<file path="config.mk">
export PLATFORM = asap7
export DESIGN_NAME = uart_fifo_transceiver
export DESIGN_NICKNAME = d
export VERILOG_FILES = /design/src/rtl/uart_pkg.sv /design/src/rtl/uart_sync_fifo.sv /design/src/rtl/uart_fifo_transceiver.sv
export SDC_FILE = /design/constraint.sdc
export NUM_CORES = 1
export LEC_CHECK = 0
export ABC_AREA = 0
export CAP_MARGIN = 20
export CORE_MARGIN = 1.2
export CORE_UTILIZATION = 45
export CORNER = WC
export CTS_CLUSTER_SIZE = 10
export DETAILED_ROUTE_END_ITERATION = 7
export DONT_BUFFER_PORTS = 1
export GPL_TIMING_DRIVEN = 0
export SETUP_SLACK_MARGIN = 15.0
export SYNTH_ARGS = -nofsm -noshare
export SYNTH_HDL_FRONTEND = slang
export SYNTH_SLANG_ARGS = --single-unit
</file>
<file path="constraint.sdc">
# times in ps, capacitances in fF
create_clock -name clk -period 1031 [get_ports clk]
set_input_delay 103.1 -clock clk [delete_from_list [all_inputs] [get_ports clk]]
set_output_delay 103.1 -clock clk [all_outputs]
set_load 2 [all_outputs]
</file>
<file path="src/rtl/uart_pkg.sv">
// Shared UART types and helpers: FSM state encoding, parity modes,
// baud divider and frame parity calculation.
package uart_pkg;

  typedef enum logic [2:0] {
    IDLE   = 3'd0,
    START  = 3'd1,
    DATA   = 3'd2,
    PARITY = 3'd3,
    STOP   = 3'd4
  } uart_state_t;

  localparam int PARITY_NONE = 0;
  localparam int PARITY_EVEN = 1;
  localparam int PARITY_ODD  = 2;

  function automatic int calc_div(input int clk_freq, input int baud);
    return clk_freq / baud;
  endfunction

  // Unused high bits of data must be zero so they do not disturb the XOR.
  function automatic logic calc_parity(input logic [7:0] data, input int mode);
    logic p;
    p = ^data;
    return (mode == PARITY_ODD) ? ~p : p;
  endfunction

endpackage

</file>
<file path="src/rtl/uart_sync_fifo.sv">
// Synchronous FIFO with a registered head output; full/empty derive from
// an occupancy register so the head is valid the cycle after the first push.
module uart_sync_fifo #(
  parameter int WIDTH = 8,
  parameter int DEPTH = 16
) (
  input  logic                     clk,
  input  logic                     rst,
  input  logic                     wr_en,
  input  logic [WIDTH-1:0]         wr_data,
  input  logic                     rd_en,
  output logic [WIDTH-1:0]         rd_data,
  output logic [$clog2(DEPTH):0]   count,
  output logic                     full,
  output logic                     empty
);

  localparam int AW = $clog2(DEPTH);
  localparam logic [AW-1:0] PTR_ONE = AW'(1);
  localparam logic [AW:0]   CNT_ONE = (AW+1)'(1);
  localparam logic [AW:0]   CNT_FULL = (AW+1)'(DEPTH);

  logic [WIDTH-1:0] mem_r [DEPTH];
  logic [AW-1:0]    wr_ptr_r;
  logic [AW-1:0]    rd_ptr_r;
  logic [AW:0]      count_r;
  logic [WIDTH-1:0] head_r;
  logic             do_wr_s;
  logic             do_rd_s;

  assign full    = (count_r == CNT_FULL);
  assign empty   = (count_r == '0);
  assign do_rd_s = rd_en && !empty;
  assign do_wr_s = wr_en && (!full || do_rd_s);
  assign rd_data = head_r;
  assign count   = count_r;

  // Storage array, written at the tail pointer
  always_ff @(posedge clk) begin
    if (do_wr_s) begin
      mem_r[wr_ptr_r] <= wr_data;
    end
  end

  // Pointers, occupancy and the prefetched head register
  always_ff @(posedge clk) begin
    if (rst) begin
      wr_ptr_r <= '0;
      rd_ptr_r <= '0;
      count_r  <= '0;
      head_r   <= '0;
    end else begin
      if (do_wr_s) wr_ptr_r <= wr_ptr_r + PTR_ONE;
      if (do_rd_s) rd_ptr_r <= rd_ptr_r + PTR_ONE;
      case ({do_wr_s, do_rd_s})
        2'b10:   count_r <= count_r + CNT_ONE;
        2'b01:   count_r <= count_r - CNT_ONE;
        default: count_r <= count_r;
      endcase
      // A pop of the last entry with a concurrent push forwards the new word.
      if (do_rd_s) begin
        if (count_r > CNT_ONE) head_r <= mem_r[rd_ptr_r + PTR_ONE];
        else if (do_wr_s)      head_r <= wr_data;
        else                   head_r <= head_r;
      end else if (empty && do_wr_s) begin
        head_r <= wr_data;
      end else begin
        head_r <= head_r;
      end
    end
  end

endmodule

</file>
<file path="src/rtl/uart_fifo_transceiver.sv">
// Direct-pin UART with TX/RX FIFOs, configurable framing and sticky
// framing/parity/overrun error flags.
module uart_fifo_transceiver
  import uart_pkg::*;
#(
  parameter int CLK_FREQ   = 50_000_000,
  parameter int BAUD       = 115200,
  parameter int DATA_BITS  = 8,
  parameter int PARITY     = 0,
  parameter int STOP_BITS  = 1,
  parameter int FIFO_DEPTH = 16
) (
  input  logic                          clk,
  input  logic                          rst,
  input  logic                          rxd,
  output logic                          txd,
  input  logic [DATA_BITS-1:0]          tx_data,
  input  logic                          tx_valid,
  output logic                          tx_ready,
  output logic [DATA_BITS-1:0]          rx_data,
  output logic                          rx_valid,
  input  logic                          rx_ready,
  output logic                          rx_frame_err,
  output logic                          rx_parity_err,
  output logic                          rx_overrun,
  input  logic                          err_clear,
  output logic [$clog2(FIFO_DEPTH):0]   tx_count,
  output logic [$clog2(FIFO_DEPTH):0]   rx_count
);

  localparam int DIV = calc_div(CLK_FREQ, BAUD);
  localparam int CW  = $clog2(STOP_BITS * DIV + 1);
  localparam int BW  = $clog2(DATA_BITS);
  localparam logic [CW-1:0] DIV_END  = CW'(DIV - 1);
  localparam logic [CW-1:0] HALF_END = CW'(DIV / 2 - 1);
  localparam logic [CW-1:0] STOP_END = CW'(STOP_BITS * DIV - 1);
  localparam logic [CW-1:0] CNT_ONE  = CW'(1);
  localparam logic [BW-1:0] LAST_BIT = BW'(DATA_BITS - 1);
  localparam logic [BW-1:0] BIT_ONE  = BW'(1);

  uart_state_t          tx_state_r;
  logic [CW-1:0]        tx_cnt_r;
  logic [BW-1:0]        tx_bit_r;
  logic [DATA_BITS-1:0] tx_shift_r;
  logic                 tx_par_r;
  logic                 txd_r;
  logic [DATA_BITS-1:0] tx_head_s;
  logic                 tx_full_s;
  logic                 tx_empty_s;
  logic                 tx_pop_s;

  uart_state_t          rx_state_r;
  logic [CW-1:0]        rx_cnt_r;
  logic [BW-1:0]        rx_bit_r;
  logic [DATA_BITS-1:0] rx_shift_r;
  logic                 rx_par_r;
  logic [1:0]           rx_sync_r;
  logic                 rx_prev_r;
  logic                 rx_wr_r;
  logic [DATA_BITS-1:0] rx_wr_data_r;
  logic                 rx_full_s;
  logic                 rx_empty_s;
  logic                 rx_bit_s;
  logic                 stop_sample_s;
  logic                 fe_set_s;
  logic                 pe_set_s;
  logic                 ov_set_s;
  logic                 frame_err_r;
  logic                 parity_err_r;
  logic                 overrun_r;

  uart_sync_fifo #(.WIDTH(DATA_BITS), .DEPTH(FIFO_DEPTH)) u_tx_fifo (
    .clk(clk), .rst(rst), .wr_en(tx_valid), .wr_data(tx_data), .rd_en(tx_pop_s),
    .rd_data(tx_head_s), .count(tx_count), .full(tx_full_s), .empty(tx_empty_s)
  );

  uart_sync_fifo #(.WIDTH(DATA_BITS), .DEPTH(FIFO_DEPTH)) u_rx_fifo (
    .clk(clk), .rst(rst), .wr_en(rx_wr_r), .wr_data(rx_wr_data_r), .rd_en(rx_ready),
    .rd_data(rx_data), .count(rx_count), .full(rx_full_s), .empty(rx_empty_s)
  );

  assign tx_ready = !tx_full_s;
  assign rx_valid = !rx_empty_s;
  assign txd      = txd_r;

  // Popping at the end of STOP chains frames with no idle gap.
  assign tx_pop_s = !tx_empty_s &&
                    ((tx_state_r == IDLE) || ((tx_state_r == STOP) && (tx_cnt_r == STOP_END)));

  // TX sequencer: start bit, data LSB first, optional parity, stop bits
  always_ff @(posedge clk) begin
    if (rst) begin
      tx_state_r <= IDLE;
      tx_cnt_r   <= '0;
      tx_bit_r   <= '0;
      tx_shift_r <= '0;
      tx_par_r   <= 1'b0;
      txd_r      <= 1'b1;
    end else begin
      case (tx_state_r)
        IDLE, STOP: begin
          if ((tx_state_r == STOP) && (tx_cnt_r != STOP_END)) begin
            tx_cnt_r <= tx_cnt_r + CNT_ONE;
          end else if (tx_pop_s) begin
            tx_cnt_r   <= '0;
            tx_shift_r <= tx_head_s;
            tx_par_r   <= calc_parity(8'(tx_head_s), PARITY);
            txd_r      <= 1'b0;
            tx_state_r <= START;
          end else begin
            tx_cnt_r   <= '0;
            txd_r      <= 1'b1;
            tx_state_r <= IDLE;
          end
        end
        START: begin
          if (tx_cnt_r == DIV_END) begin
            tx_cnt_r   <= '0;
            tx_bit_r   <= '0;
            txd_r      <= tx_shift_r[0];
            tx_state_r <= DATA;
          end else begin
            tx_cnt_r <= tx_cnt_r + CNT_ONE;
          end
        end
        DATA: begin
          if (tx_cnt_r == DIV_END) begin
            tx_cnt_r <= '0;
            if (tx_bit_r != LAST_BIT) begin
              txd_r      <= tx_shift_r[1];
              tx_shift_r <= {1'b0, tx_shift_r[DATA_BITS-1:1]};
              tx_bit_r   <= tx_bit_r + BIT_ONE;
            end else if (PARITY != PARITY_NONE) begin
              txd_r      <= tx_par_r;
              tx_state_r <= uart_pkg::PARITY;
            end else begin
              txd_r      <= 1'b1;
              tx_state_r <= STOP;
            end
          end else begin
            tx_cnt_r <= tx_cnt_r + CNT_ONE;
          end
        end
        uart_pkg::PARITY: begin
          if (tx_cnt_r == DIV_END) begin
            tx_cnt_r   <= '0;
            txd_r      <= 1'b1;
            tx_state_r <= STOP;
          end else begin
            tx_cnt_r <= tx_cnt_r + CNT_ONE;
          end
        end
        default: begin
          tx_cnt_r   <= '0;
          txd_r      <= 1'b1;
          tx_state_r <= IDLE;
        end
      endcase
    end
  end

  // Two-flop synchroniser plus previous-sample register for edge detection
  always_ff @(posedge clk) begin
    if (rst) begin
      rx_sync_r <= 2'b11;
      rx_prev_r <= 1'b1;
    end else begin
      rx_sync_r <= {rx_sync_r[0], rxd};
      rx_prev_r <= rx_sync_r[1];
    end
  end

  assign rx_bit_s      = rx_sync_r[1];
  assign stop_sample_s = (rx_state_r == STOP) && (rx_cnt_r == DIV_END);
  assign fe_set_s      = stop_sample_s && !rx_bit_s;
  assign ov_set_s      = stop_sample_s && rx_bit_s && rx_full_s;
  assign pe_set_s      = stop_sample_s && rx_bit_s && (PARITY != PARITY_NONE) &&
                         (calc_parity(8'(rx_shift_r), PARITY) != rx_par_r);

  // RX sequencer: mid-bit sampling from the start edge, push at mid-stop
  always_ff @(posedge clk) begin
    if (rst) begin
      rx_state_r   <= IDLE;
      rx_cnt_r     <= '0;
      rx_bit_r     <= '0;
      rx_shift_r   <= '0;
      rx_par_r     <= 1'b0;
      rx_wr_r      <= 1'b0;
      rx_wr_data_r <= '0;
    end else begin
      rx_wr_r <= 1'b0;
      case (rx_state_r)
        IDLE: begin
          rx_cnt_r <= '0;
          if (rx_prev_r && !rx_bit_s) rx_state_r <= START;
        end
        START: begin
          if (rx_cnt_r == HALF_END) begin
            rx_cnt_r   <= '0;
            rx_bit_r   <= '0;
            rx_state_r <= rx_bit_s ? IDLE : DATA;
          end else begin
            rx_cnt_r <= rx_cnt_r + CNT_ONE;
          end
        end
        DATA: begin
          if (rx_cnt_r == DIV_END) begin
            rx_cnt_r   <= '0;
            rx_shift_r <= {rx_bit_s, rx_shift_r[DATA_BITS-1:1]};
            rx_bit_r   <= rx_bit_r + BIT_ONE;
            if (rx_bit_r == LAST_BIT) begin
              rx_state_r <= (PARITY != PARITY_NONE) ? uart_pkg::PARITY : STOP;
            end
          end else begin
            rx_cnt_r <= rx_cnt_r + CNT_ONE;
          end
        end
        uart_pkg::PARITY: begin
          if (rx_cnt_r == DIV_END) begin
            rx_cnt_r   <= '0;
            rx_par_r   <= rx_bit_s;
            rx_state_r <= STOP;
          end else begin
            rx_cnt_r <= rx_cnt_r + CNT_ONE;
          end
        end
        STOP: begin
          if (stop_sample_s) begin
            rx_cnt_r   <= '0;
            rx_state_r <= IDLE;
            rx_wr_r    <= rx_bit_s && !rx_full_s;
            rx_wr_data_r <= rx_shift_r;
          end else begin
            rx_cnt_r <= rx_cnt_r + CNT_ONE;
          end
        end
        default: begin
          rx_cnt_r   <= '0;
          rx_state_r <= IDLE;
        end
      endcase
    end
  end

  // Sticky error flags; a new error outranks a simultaneous clear
  always_ff @(posedge clk) begin
    if (rst) begin
      frame_err_r  <= 1'b0;
      parity_err_r <= 1'b0;
      overrun_r    <= 1'b0;
    end else begin
      frame_err_r  <= fe_set_s || (frame_err_r  && !err_clear);
      parity_err_r <= pe_set_s || (parity_err_r && !err_clear);
      overrun_r    <= ov_set_s || (overrun_r    && !err_clear);
    end
  end

  assign rx_frame_err  = frame_err_r;
  assign rx_parity_err = parity_err_r;
  assign rx_overrun    = overrun_r;

endmodule

</file>
Word level (Yosys, flattened, before mapping) --
Memory sizes are Yosys's and may differ from the RTL's. Index checks and enable logic that the tools add are counted.
Word-level totals: bits in registers 104, RAM bits 256, input port bits 14, output and inout bits 24, logic and storage cells 186, memories kept 2
Cells by class: $add $sub $neg 12, magnitude comparators 2, equality and inequality tests 35, muxes and demuxes 55, bitwise logic cells 2, reduce and logical (&&, ||, !) cells 54
Memory list:
- u_rx_fifo.mem_r | words 16, width 8, read ports 1, clocked after memory_dff 0, wr ports 1, RTL line uart_sync_fifo.sv:23 | logic [WIDTH-1:0] mem_r [DEPTH];
- u_tx_fifo.mem_r | words 16, width 8, read ports 1, clocked after memory_dff 0, wr ports 1, RTL line uart_sync_fifo.sv:23
Operators with widths (count):
- $mux 8 | 12
- $mux 3 | 16
- $mux 9 | 5
- $pmux 9 s3 | 1
- $ne 2x2->1 const B | 12
- $pmux 5 s2 | 2
- $add 9x1->9 const B | 2
- $eq 9x9->1 const B | 2
- $logic_and 1x1->1 | 18
- $pmux 9 s2 | 1
- $add 4x1->4 const B | 4
- $pmux 8 s2 | 1
- $pmux 3 s5 | 1
- $reduce_bool 2->1 | 7
- $eq 3x2->1 const B | 4
- $pmux 3 s2 | 2
- $pmux 3 s4 | 1
- $mux 1 | 11
- $add 5x1->5 const B | 2
- $eq 5x5->1 const B | 2
- $gt 5x1->1 const B | 2
- $logic_not 5->1 | 2
- $reduce_and 5->1 | 2
- $sub 5x1->5 const B | 2
- 22 further kinds | 46

Longest topological paths before layout --
Gate-level depths: netlist of run 1.
depth in word-level cells 10, mapped depth 10, mapped depth without buffers 6

Hierarchy --
From an unflattened synthesis of run 1, not the netlist that was laid out.
Second synthesis, totals: cell total of the unflattened synthesis 1981, area total of the unflattened synthesis 258.241 um^2
Modules (own cells, without submodules):
- uart_sync_fifo (u_tx_fifo) | times used 1, cells an instance 830, area each 109.350 um^2
- uart_sync_fifo (u_rx_fifo) | times used 1, cells an instance 789, area each 103.270 um^2
- uart_fifo_transceiver | times used 1, cells an instance 362, area each 45.621 um^2

Worst setup path before layout of run 1 --
Ideal clock, no wire load.
kind register -> register, start register u_tx_fifo.count_r[3] (netlist: u_tx_fifo.count[3]), end memory u_tx_fifo.mem_r[15][6], setup time 28.4 ps, data arrival time 469.7 ps, data required time 1002.6 ps, setup slack 533.0 ps, cell stages (with the launch flop) 11, buffers on the path 4, clock period less this slack 498.0 ps, cells stage by stage DFFHQNx1 -> AND4x1 -> BUFx3 -> AND3x1 -> OR2x2 -> BUFx2 -> OR4x1 -> BUFx3 -> BUFx6f -> NAND2x1 -> OA21x2
Between the ends: cells in the longest elaborated chain, start to end 8, elaborated cells between the ends (all ways) 10, classes of those cells eq/ne (1); mux (2); reduce/logical (7)
RTL lines:
- start: declaration | RTL line uart_sync_fifo.sv:26 | logic [AW:0] count_r;
- start signal: assignment | RTL line uart_sync_fifo.sv:56 | 2'b10: count_r <= count_r + CNT_ONE;
- start signal: assignment | RTL line uart_sync_fifo.sv:57 | 2'b01: count_r <= count_r - CNT_ONE;
- start signal: assignment | RTL line uart_sync_fifo.sv:58 | default: count_r <= count_r;
- $logic_not 5->1 | RTL line uart_sync_fifo.sv:32 | assign empty = (count_r == '0);
- $logic_not 1->1 | RTL line uart_sync_fifo.sv:33, uart_fifo_transceiver.sv:87
- $logic_and 1x1->1 | RTL line uart_fifo_transceiver.sv:87 | assign tx_pop_s = !tx_empty_s &&
- $logic_and 1x1->1 | RTL line uart_sync_fifo.sv:33 | assign do_rd_s = rd_en && !empty;
- $logic_or 1x1->1 (*) | RTL line uart_sync_fifo.sv:34 | assign do_wr_s = wr_en && (!full || do_rd_s);
- $logic_and 1x1->1 (*) | RTL line uart_sync_fifo.sv:34
- $mux 1 (*) | RTL line uart_sync_fifo.sv:40 | if (do_wr_s) begin
- $mux 1 (not written as such) (*) | RTL line uart_sync_fifo.sv:41 | mem_r[wr_ptr_r] <= wr_data;
- end: declaration | RTL line uart_sync_fifo.sv:23
Every way passes the cells marked *; elsewhere a longest branch is shown, timed or not.

Worst setup path after layout of run 1 --
start register u_tx_fifo.count_r[1] (netlist: u_tx_fifo.count[1]), end memory u_tx_fifo.mem_r[0][2]
The elaborated chain is that of the path after synthesis.

==> results of run 1 <==
[logic make-up after synthesis]
family | count (synthesis)
AO/OA/AOI/OAI | 615
buffers and inverters | 304
XOR/XNOR | 19
AND/OR/NAND/NOR | 629
flip-flops | 360
[flip-flops by register name (all words and copies together) (netlist names), 4 cells and up]
signal and flops:
u_rx_fifo.mem_r 128, u_tx_fifo.mem_r 128, rx_cnt_r 9, tx_cnt_r 9, rx_shift_r 8, rx_wr_data_r 8
tx_shift_r 8, u_rx_fifo.rd_data 8, u_tx_fifo.rd_data 8, u_rx_fifo.count 5, u_tx_fifo.count 5, u_rx_fifo.rd_ptr_r 4
u_rx_fifo.wr_ptr_r 4, u_tx_fifo.rd_ptr_r 4, u_tx_fifo.wr_ptr_r 4
[synthesized netlist by cell type, drive strengths merged (12+ instances only)]
cell type	number
OR3	82
OR4	13
OA222	16
INV	137
OA211	72
AND2	77
AO32	23
AOI21	132
AND3	168
NOR2	37
AND4	13
AO221	12
DFFHQN	360
OA21	168
OAI21	34
AO21	97
NAND2	204
OR2	26
AOI211	13
XNOR2	14
BUF	167
OA22	24
[metrics by stage]
step                hold WS (ps)  area [µm²]  worst slack (ps)  util, %  cells
finish                     13.61       272.1             463.8    48.98   2150
CTS                       0.2822       272.1             473.2    48.97   2149
detailed placement         74.45       258.6             486.2    46.54   2101
global placement           73.18       258.6             482.2    46.54   2101
floorplan                  67.36       253.5             533.0        -   1927
global route               6.055       272.1             445.2    48.98   2150
[power groups by stage]
| stage | Combinational, mW | Clock, mW | Sequential, mW |
|---|---|---|---|
| detailed placement | 0.329 | 0 | 0.429 |
| floorplan | 0.279 | 0 | 0.424 |
| finish | 0.333 | 0.340 | 0.421 |
| global placement | 0.329 | 0 | 0.429 |
| CTS | 0.331 | 0.342 | 0.421 |
| global route | 0.346 | 0.354 | 0.423 |
[cell usage in the layout (no fill, tap or decap), types with 38 or more instances in the layout]
cell type,n
INVx1,136
NAND2x1,204
DFFHQNx1,360
OR3x1,82
OA211x2,72
AO21x1,97
AND2x2,77
OA21x2,168
BUFx16f,38
AOI21x1,132
AND3x1,168
BUFx2,150
[final timing paths]
kind	slack, ps	start	end	depth (start not counted)
worst max-delay path	464	u_tx_fifo.count[1]$_SDFFE_PP0P_	u_tx_fifo.mem_r[0][2]$_DFFE_PP_	7
worst min-delay path	14	tx_data[2]	u_tx_fifo.mem_r[2][2]$_DFFE_PP_	2
worst max register to register	464	u_tx_fifo.count[1]$_SDFFE_PP0P_	u_tx_fifo.mem_r[0][2]$_DFFE_PP_	7
worst min register to register	70	rx_sync_r[0]$_SDFF_PP1_	rx_sync_r[1]$_SDFF_PP1_	1
[layout make-up]
type / instances / area (µm²) / share of cell area [%]
multi-input combinational: 1263 / 129.5 / 47.60
sequential: 360 / 105.0 / 38.57
clock buffer: 43 / 13.06 / 4.800
buffer: 167 / 12.96 / 4.763
inverter: 137 / 6.007 / 2.207
tap: 174 / 5.074 / 1.864
timing repair buffer: 5 / 0.3645 / 0.1339
clock inverter: 1 / 0.1458 / 0.05358
[metal layers]
metal	track usage (%)	vias to the layer above	wire (µm)
M2	24.93	10121	2463
M7	0	-	0
M6	0	0	0
M3	22.87	909	3133
M4	1.942	137	466
M1	-	6769	-
M5	2.231	0	168
==> metrics.yaml, run 1 <==
grt_overflow_total: 0
core_um2: 555.6
synth_fa_ha_area_share_pct: 0
clockBufferDepth: 3
synth_flop_cell: "DFFHQNx1"
pwr-share-seq_pct: 38.5
ys_top_cells_by_area: "DFFHQNx1 41%, NAND2x1 7.0%, OA21x2 6.8%"
syn2layout_area_growth_pct: 7.357
first_pass_iters: 4
power_leakage_nw: 3603
setup_viol: 0
synth_compound_area_share_pct: 27.89
worstMarginPinSlew_ps: 198.1
hpwl_mm: 4.377
p_int_mw: 0.7631
io_pins: 38
switching_share_pct: 29.90
wirelength_mm: 6.231
p_per_area_nw_per_um2: 4019
cp-start-kind: "flop"
rsz0062_at_grt: "false"
drt_iter0_markers: 470
synth_top_area_share_pct: 41.41
critPathKind: "reg2reg"
drc: 0
period_minus_slack_ps: 567.2
synth_xor_area_share_pct: 1.202
critical-path-max-stage-delay_ps: 113
tns_ps: 0
syn_area_um2: 253.5
drv_cap: 0
synth_cell_types: 37
skew_ps: 13.33
start_util_pct: 45.63
ys_ff_latch: 360
ant_nets: 0
min_path_type: "in2reg"
ys.warnings.count: 1
vias: 17936
clk_pin_slew_ps: 16
crit_slowest_cell: "DFFHQNx1"
combinationalPowerShare_pct: 30.4
synthArstFlopShare_pct: 0
insertion_delay_ps: 135
netlist_instances: 1927
hold_viol_final: 0
syn-num-nets: 1941
grt_pass1_vias: 15709
numPortBuffers: 0
vdd_ir_drop_max_v: 0.001279
root_buffer: "BUFx8"
status: "completed"
timing.critical_path.buf_inv: 1
post_drt_via_cell_ratio: 8.342
place.gp.congestion: 0.6404
power.total_mw: 1.094
floorplan.die_area_um2: 683.0
relSlewSlack_pct: 38.10
cts_inserted_buffers: 41
diodes: 0
clock_sinks: 360
synth_comb_area_leader: "compound AO/OA/AOI/OAI gates"
grt_usage_pct: 10.75
post-route-period-util_pct: 55.02
synth.avg_cell_area_um2: 0.1315
p_clk_share_pct: 31.1
path_cells: "AND4x1, BUFx3, AOI21x1, AND2x2, AOI22x1, NOR2x1, OA21x2"
die_w_um: 26.13
tritoncts: "built"
layout-drive-gt1-share_pct: 31.68
grt_pass1_wl_mm: 9.133
yosysTopAreaCell: "DFFHQNx1"
critPathTopFamily: "simple AND/OR/NAND/NOR gates"
max_freq_ghz: 1.763
required_ps: 1150
nets: 1989
cts_setup_buffers: 0
cts_resized: 0
worstPathArrival_ps: 686
slew_violations: 0
num-fill-cells: 2740
cts_hold_buffers: 4
wl_per_cell_um: 2.898
die_height_um: 26.13
ys_seq_area_share_pct: 41.41
worstPathMaxFanout: 9
rows: 87
htreeDepth: 2
switchingPower_mw: 0.3270
cp-end-kind: "flop"
grt_max_degree: 11
synthSimpleGateAreaFrac_pct: 22.01
(Power assumes the default switching activity.)
==> run 2: changes to the inputs <==
- clock period: 1031 -> 534 ps (I/O delays scaled with it)
==> run 2 against run 1 <==
Against the previous run:
- sequential share of layout area is 1.3 points lower
- first-iteration DRC count shrank 4.7%
- critical path depth down 1
- cell area up 3.6%
- sequential cell count unchanged
==> metrics.yaml, run 2 (synthesis results as in run 1) <==
status: "completed"  # unchanged
floorplan.die_area_um2: 683.0  # unchanged
skew_ps: 14.45  # was 13.33 ps
rows: 87  # unchanged
pwr-share-seq_pct: 38.0  # was 38.5%
grt_pass1_wl_mm: 9.186  # was 9.133 mm
drc: 0  # unchanged
worstPathMaxFanout: 10  # was 9
wirelength_mm: 6.319  # was 6.231 mm
vias: 18361  # was 17936
place.gp.congestion: 0.6404  # unchanged
setup_slack_ps: 10.98  # was 463.8 ps
tns_ps: 0  # unchanged
nets: 2064  # was 1989
relSlewSlack_pct: 36.02  # was 38.10%
die_w_um: 26.13  # unchanged
max_freq_ghz: 1.912  # was 1.763 GHz
reg_top3: "u_rx_fifo.mem_r: 128 flops, u_tx_fifo.mem_r: 128 flops"  # unchanged
p_int_mw: 1.484  # was 0.7631 mW
core_um2: 555.6  # unchanged
die_height_um: 26.13  # unchanged
rsz0062_at_grt: "true"  # was false
required_ps: 644  # was 1150 ps
clock_sinks: 360  # unchanged
layout-drive-gt1-share_pct: 35.59  # was 31.68%
grt_max_degree: 11  # unchanged
hpwl_mm: 4.377  # unchanged
numPortBuffers: 0  # unchanged
clockBufferDepth: 3  # unchanged
mostFrequentLayoutCell: "DFFHQNx1"  # unchanged
hold_viol_final: 0  # unchanged
path_cells: "AND4x2, AOI21x1, AND3x1, BUFx2, NAND2x1, OA21x2"  # was AND4x1, BUFx3, AOI21x1, AND2x2, AOI22x1, NOR2x1, OA21x2
vdd_ir_drop_max_v: 0.002409  # was 0.001279 V
p_clk_share_pct: 30.9  # was 31.1%
tritoncts: "built"  # unchanged
wl_per_cell_um: 2.840  # was 2.898 µm
cts_inserted_buffers: 41  # unchanged
crit_slowest_cell: "DFFHQNx1"  # unchanged
setup_viol: 0  # unchanged
switching_share_pct: 30.01  # was 29.90%
post_drt_via_cell_ratio: 8.252  # was 8.342
clk_pin_slew_ps: 16  # about the same
ant_nets: 0  # unchanged
drt_iter0_markers: 448  # was 470
diodes: 0  # unchanged
start_util_pct: 45.63  # unchanged
slew_violations: 0  # unchanged
critical-path-max-stage-delay_ps: 110  # was 113 ps
cp-end-kind: "flop"  # unchanged
critPathKind: "reg2reg"  # unchanged
syn2layout_area_growth_pct: 11.24  # was 7.357%
combinationalPowerShare_pct: 31.2  # was 30.4%
root_buffer: "BUFx8"  # unchanged
min_path_type: "in2reg"  # unchanged
dp_slack_ps: -10.77  # was 486.2 ps
worstMarginPinSlew_ps: 204.7  # was 198.1 ps
post-route-period-util_pct: 97.94  # was 55.02%
grt_pass1_vias: 15860  # was 15709
worstPathArrival_ps: 633  # was 686 ps
insertion_delay_ps: 135  # about the same
hold_ws_ps: 6.813  # was 13.61 ps
timing.critical_path.buf_inv: 1  # unchanged
switchingPower_mw: 0.6380  # was 0.3270 mW
io_pins: 38  # unchanged
power.total_mw: 2.126  # was 1.094 mW
grt_overflow_total: 0  # unchanged
htreeDepth: 2  # unchanged
cp-start-kind: "flop"  # unchanged
first_pass_iters: 4  # unchanged
period_minus_slack_ps: 523.0  # was 567.2 ps
drv_cap: 0  # unchanged
p_per_area_nw_per_um2: 7538  # was 4019 nW/µm²
critPathTopFamily: "simple AND/OR/NAND/NOR gates"  # unchanged
final_cell_mix: "360 x DFFHQNx1, 192 x BUFx2, 184 x NAND2x1"  # was 360 x DFFHQNx1, 204 x NAND2x1, 168 x OA21x2, 168 x AND3x1, 150 x BUFx2
power_leakage_nw: 3845  # was 3603 nW
grt_usage_pct: 10.80  # was 10.75%
-- run 2: power by group through the flow --
| stage | combinational (mW) | clock (mW) | sequential, mW |
|---|---|---|---|
| after floorplan | 0.537 | 0 | 0.818 |
| after global placement | 0.633 | 0 | 0.827 |
| after detailed placement | 0.633 | 0 | 0.828 |
| after CTS | 0.653 | 0.660 | 0.808 |
| after global routing | 0.688 | 0.683 | 0.811 |
| final | 0.662 | 0.656 | 0.807 |
-- run 2: layout make-up --
type | instances | area, µm²
repair buffers | 80 | 7.159
clock buffers | 43 | 13.06
inverters | 137 | 6.036
clock inverters | 1 | 0.1458
fillers | 2792 | 273.6
multi-input cells | 1263 | 131.1
flip-flops and latches | 360 | 105.0
well taps | 174 | 5.074
plain buffers | 167 | 14.39
-- run 2: per-stage QoR --
| step | cell area [µm²] | cells | utilization (%) |
|---|---|---|---|
| 4_1_cts | 274.5 | 2176 | 49.41 |
| 3_3_place_gp | 258.6 | 2101 | 46.54 |
| 6_report | 282.0 | 2225 | 50.76 |
| 2_1_floorplan | 253.5 | 1927 | - |
| 3_5_place_dp | 258.6 | 2101 | 46.54 |
| 5_1_grt | 282.0 | 2225 | 50.76 |
-- run 2: worst min-delay path: stages --
cell     delay (ps)
NAND2x1           7
OA21x2           35
XNOR2x2          37
AND2x2           28
-- run 2: routing by layer --
metal,track usage [%],vias up,wire [µm]
M2,25.08,10378,2480
M6,0,0,0
M5,2.243,0,164
M3,23.04,939,3202
M1,-,6919,-
M7,0,-,0
M4,1.874,125,472
-- run 2: timing repair --
item / in CTS / in global routing
endpoints found under the setup margin: 117 / 91
gates cloned: 0 / 4
endpoints found under the hold margin: 71 / 1
pin swaps: 2 / 4
gates resized for setup: 11 / 79
setup buffers: 10 / 44
hold buffers: 21 / 1
-- run 2: final timing paths --
kind / from / to / slack, ps / cells past startpoint
setup / recovery: u_rx_fifo.count[0]$_SDFFE_PP0P_ / u_rx_fifo.mem_r[10][6]$_DFFE_PP_ / 11 / 6
hold reg to reg: rx_sync_r[0]$_SDFF_PP1_ / rx_sync_r[1]$_SDFF_PP1_ / 71 / 1
setup reg to reg: u_rx_fifo.count[0]$_SDFFE_PP0P_ / u_rx_fifo.mem_r[10][6]$_DFFE_PP_ / 11 / 6
hold / removal: rx_ready / u_rx_fifo.count[4]$_SDFFE_PP0P_ / 7 / 4
==> run 3: changes to the inputs <==
- CORE_UTILIZATION: 45 -> 58
- CTS_BUF_LIST: unset -> BUFx16f_ASAP7_75t_R
- PLACE_DENSITY: unset -> 0.76
==> run 3 against run 2 <==
Against the previous run:
- non-clock buffer count is 61 lower
- critical path depth is 1 higher
- critical endpoint is now u_rx_fifo.rd_data[1]$_SDFFE_PP0P_
- clock skew is 3.3 ps lower
- routed wire length is 7.5% lower
==> metrics.yaml, run 3 (synthesis results as in run 1) <==
diodes: 0  # unchanged
cp-start-kind: "flop"  # unchanged
vias: 18363  # was 18361
die_w_um: 23.31  # was 26.13 µm
multi_input_area_um2: 130.2  # was 131.1 µm²
core_um2: 427.7  # was 555.6 µm²
clk_pin_slew_ps: 16  # about the same
layout-drive-gt1-share_pct: 32.86  # was 35.59%
required_ps: 629  # was 644 ps
seq_area_um2: 105.0  # about the same
holdPathStages: 4  # unchanged
hold_ws_ps: 9.563  # was 6.813 ps
start_util_pct: 59.27  # was 45.63%
min_from: "err_clear"  # was rx_ready
hpwl_mm: 4.151  # was 4.377 mm
nets: 2003  # was 2064
critical-path-max-stage-delay_ps: 105  # was 110 ps
rows: 76  # was 87
setup_viol: 0  # unchanged
crit_slowest_cell: "DFFHQNx1"  # unchanged
critPathKind: "reg2reg"  # unchanged
post-route-period-util_pct: 97.51  # was 97.94%
worstMarginPinSlew_ps: 204.0  # was 204.7 ps
grt_max_degree: 12  # was 11
r2r-start: "u_rx_fifo.rd_ptr_r[1]$_SDFFE_PP0P_"  # was u_rx_fifo.count[0]$_SDFFE_PP0P_
drt_iter0_markers: 411  # was 448
die_height_um: 23.31  # was 26.13 µm
whs_endpoint: "rx_frame_err$_SDFF_PP0_"  # was u_rx_fifo.count[4]$_SDFFE_PP0P_
numPortBuffers: 0  # unchanged
min_path_type: "in2reg"  # unchanged
cts_inserted_buffers: 41  # unchanged
htreeDepth: 2  # unchanged
cp-end-kind: "flop"  # unchanged
max_freq_ghz: 1.921  # was 1.912 GHz
drv_cap: 0  # unchanged
tritoncts: "built"  # unchanged
rr_worst_depth: 7  # was 6
ant_nets: 0  # unchanged
num-fill-cells: 2205  # was 2792
wl_per_cell_um: 2.730  # was 2.840 µm
regToRegEndpoint: "u_rx_fifo.rd_data[1]$_SDFFE_PP0P_"  # was u_rx_fifo.mem_r[10][6]$_DFFE_PP_
grt_usage_pct: 12.74  # was 10.80%
drc: 0  # unchanged
skew_ps: 11.14  # was 14.45 ps
relSlewSlack_pct: 36.25  # was 36.02%
clockBufferDepth: 3  # unchanged
mostFrequentLayoutCell: "DFFHQNx1"  # unchanged
slew_violations: 0  # unchanged
power_leakage_nw: 3652  # was 3845 nW
worstPathArrival_ps: 616  # was 633 ps
reg_top3: "u_rx_fifo.mem_r: 128 flops, u_tx_fifo.mem_r: 128 flops"  # unchanged
grt_overflow_total: 0  # unchanged
syn2layout_area_growth_pct: 8.179  # was 11.24%
vdd_ir_drop_max_v: 0.004268  # was 0.002409 V
clock_sinks: 360  # unchanged
path_cells: "BUFx3, BUFx2, OA211x2, OR3x1, AO32x1, OA211x2, BUFx2"  # was AND4x2, AOI21x1, AND3x1, BUFx2, NAND2x1, OA21x2
worstPathMaxFanout: 10  # unchanged
rsz0062_at_grt: "true"  # unchanged
r2r_slack_ps: 13  # was 11 ps
wirelength_mm: 5.847  # was 6.319 mm
root_buffer: "BUFx16f"  # was BUFx8
floorplan.die_area_um2: 543.1  # was 683.0 µm²
hold_viol_final: 0  # unchanged
period_minus_slack_ps: 520.7  # was 523.0 ps
final_cell_mix: "359 x DFFHQNx1, 195 x NAND2x1, 168 x OA21x2, 168 x AND3x1, 158 x BUFx2"  # was 360 x DFFHQNx1, 192 x BUFx2, 184 x NAND2x1
design_area_um2: 274.2  # was 282.0 µm²
io_pins: 38  # unchanged
place.gp.congestion: 0.6102  # was 0.6404
post_drt_via_cell_ratio: 8.573  # was 8.252
grt_pass1_vias: 16175  # was 15860
grt_pass1_wl_mm: 8.815  # was 9.186 mm
status: "completed"  # unchanged
insertion_delay_ps: 109  # was 135 ps
dpl-instance-area_um2: 257.9  # was 258.6 µm²
first_pass_iters: 4  # unchanged
p_per_area_nw_per_um2: 7765  # was 7538 nW/µm²
==> run 3: how the worst max path moves through the flow <==
stage / from / end / slack (ps) / cells past startpoint
CTS: u_rx_fifo.count[0]$_SDFFE_PP0P_ / u_rx_fifo.mem_r[5][7]$_DFFE_PP_ / 12 / 6
floorplan: u_tx_fifo.count[3]$_SDFFE_PP0P_ / u_tx_fifo.mem_r[15][6]$_DFFE_PP_ / 36 / 10
global route: u_rx_fifo.count[0]$_SDFFE_PP0P_ / u_rx_fifo.mem_r[5][7]$_DFFE_PP_ / -0.4 / 6
finish: u_rx_fifo.rd_ptr_r[1]$_SDFFE_PP0P_ / u_rx_fifo.rd_data[1]$_SDFFE_PP0P_ / 13 / 7
detailed placement: u_tx_fifo.count[3]$_SDFFE_PP0P_ / u_tx_fifo.mem_r[12][6]$_DFFE_PP_ / -9 / 10
global placement: u_rx_fifo.rd_ptr_r[1]$_SDFFE_PP0P_ / u_rx_fifo.rd_data[2]$_SDFFE_PP0P_ / -8 / 7
==> run 3: area by class of cell <==
class	count	share of cell area, %
flip-flops and latches	360	38.29
multi-input cells	1263	47.48
inverters	137	2.196
well taps	152	1.616
repair buffers	19	0.5104
plain buffers	167	4.785
clock buffers	41	4.796
clock inverters	3	0.3296
==> run 3: per-stage QoR <==
step	setup TNS, ps	power, mW	instances	worst slack, ps	utilization, %
final	0	2.129	2142	13.31	64.11
after global routing	-0.3609	2.177	2142	-0.3609	64.11
after CTS	0	2.120	2138	12.06	63.87
after global placement	-48.40	1.449	2079	-7.611	60.30
after detailed placement	-79.48	1.455	2079	-8.602	60.30
after floorplan	0	1.356	1927	35.96	-
==> run 3: what timing repair did <==
item,4_1_cts,5_1_grt
hold endpoints to repair,12,0
pin swaps,0,2
endpoints found under the setup margin,118,114
hold buffers,7,0
gates resized for setup,4,17
setup buffers,8,4
==> run 3: critical path, delay by kind of cell (launching register included) <==
kind / cells / cell delay, ps
AOI/OAI and AO/OA: 3 / 176
buffers and inverters: 3 / 164
DFF: 1 / 105
and+or+nand+nor: 1 / 58
==> run 3: report_power, final <==
part | switching, mW | internal (mW) | leakage [nW]
registers | 0.0478 | 0.760 | 1110
logic | 0.334 | 0.314 | 2240
clock network | 0.256 | 0.414 | 301
total | 0.637 | 1.49 | 3650
==> run 3: per-layer routing <==
layer  wire length [µm]  GRT usage [%]  share of wire (%)
M7                    0              0                  0
M6                    2              0              0.034
M5                  136          2.334                2.3
M2                 2082          29.16                 36
M4                  592          2.318                 10
M3                 3033          27.78                 52
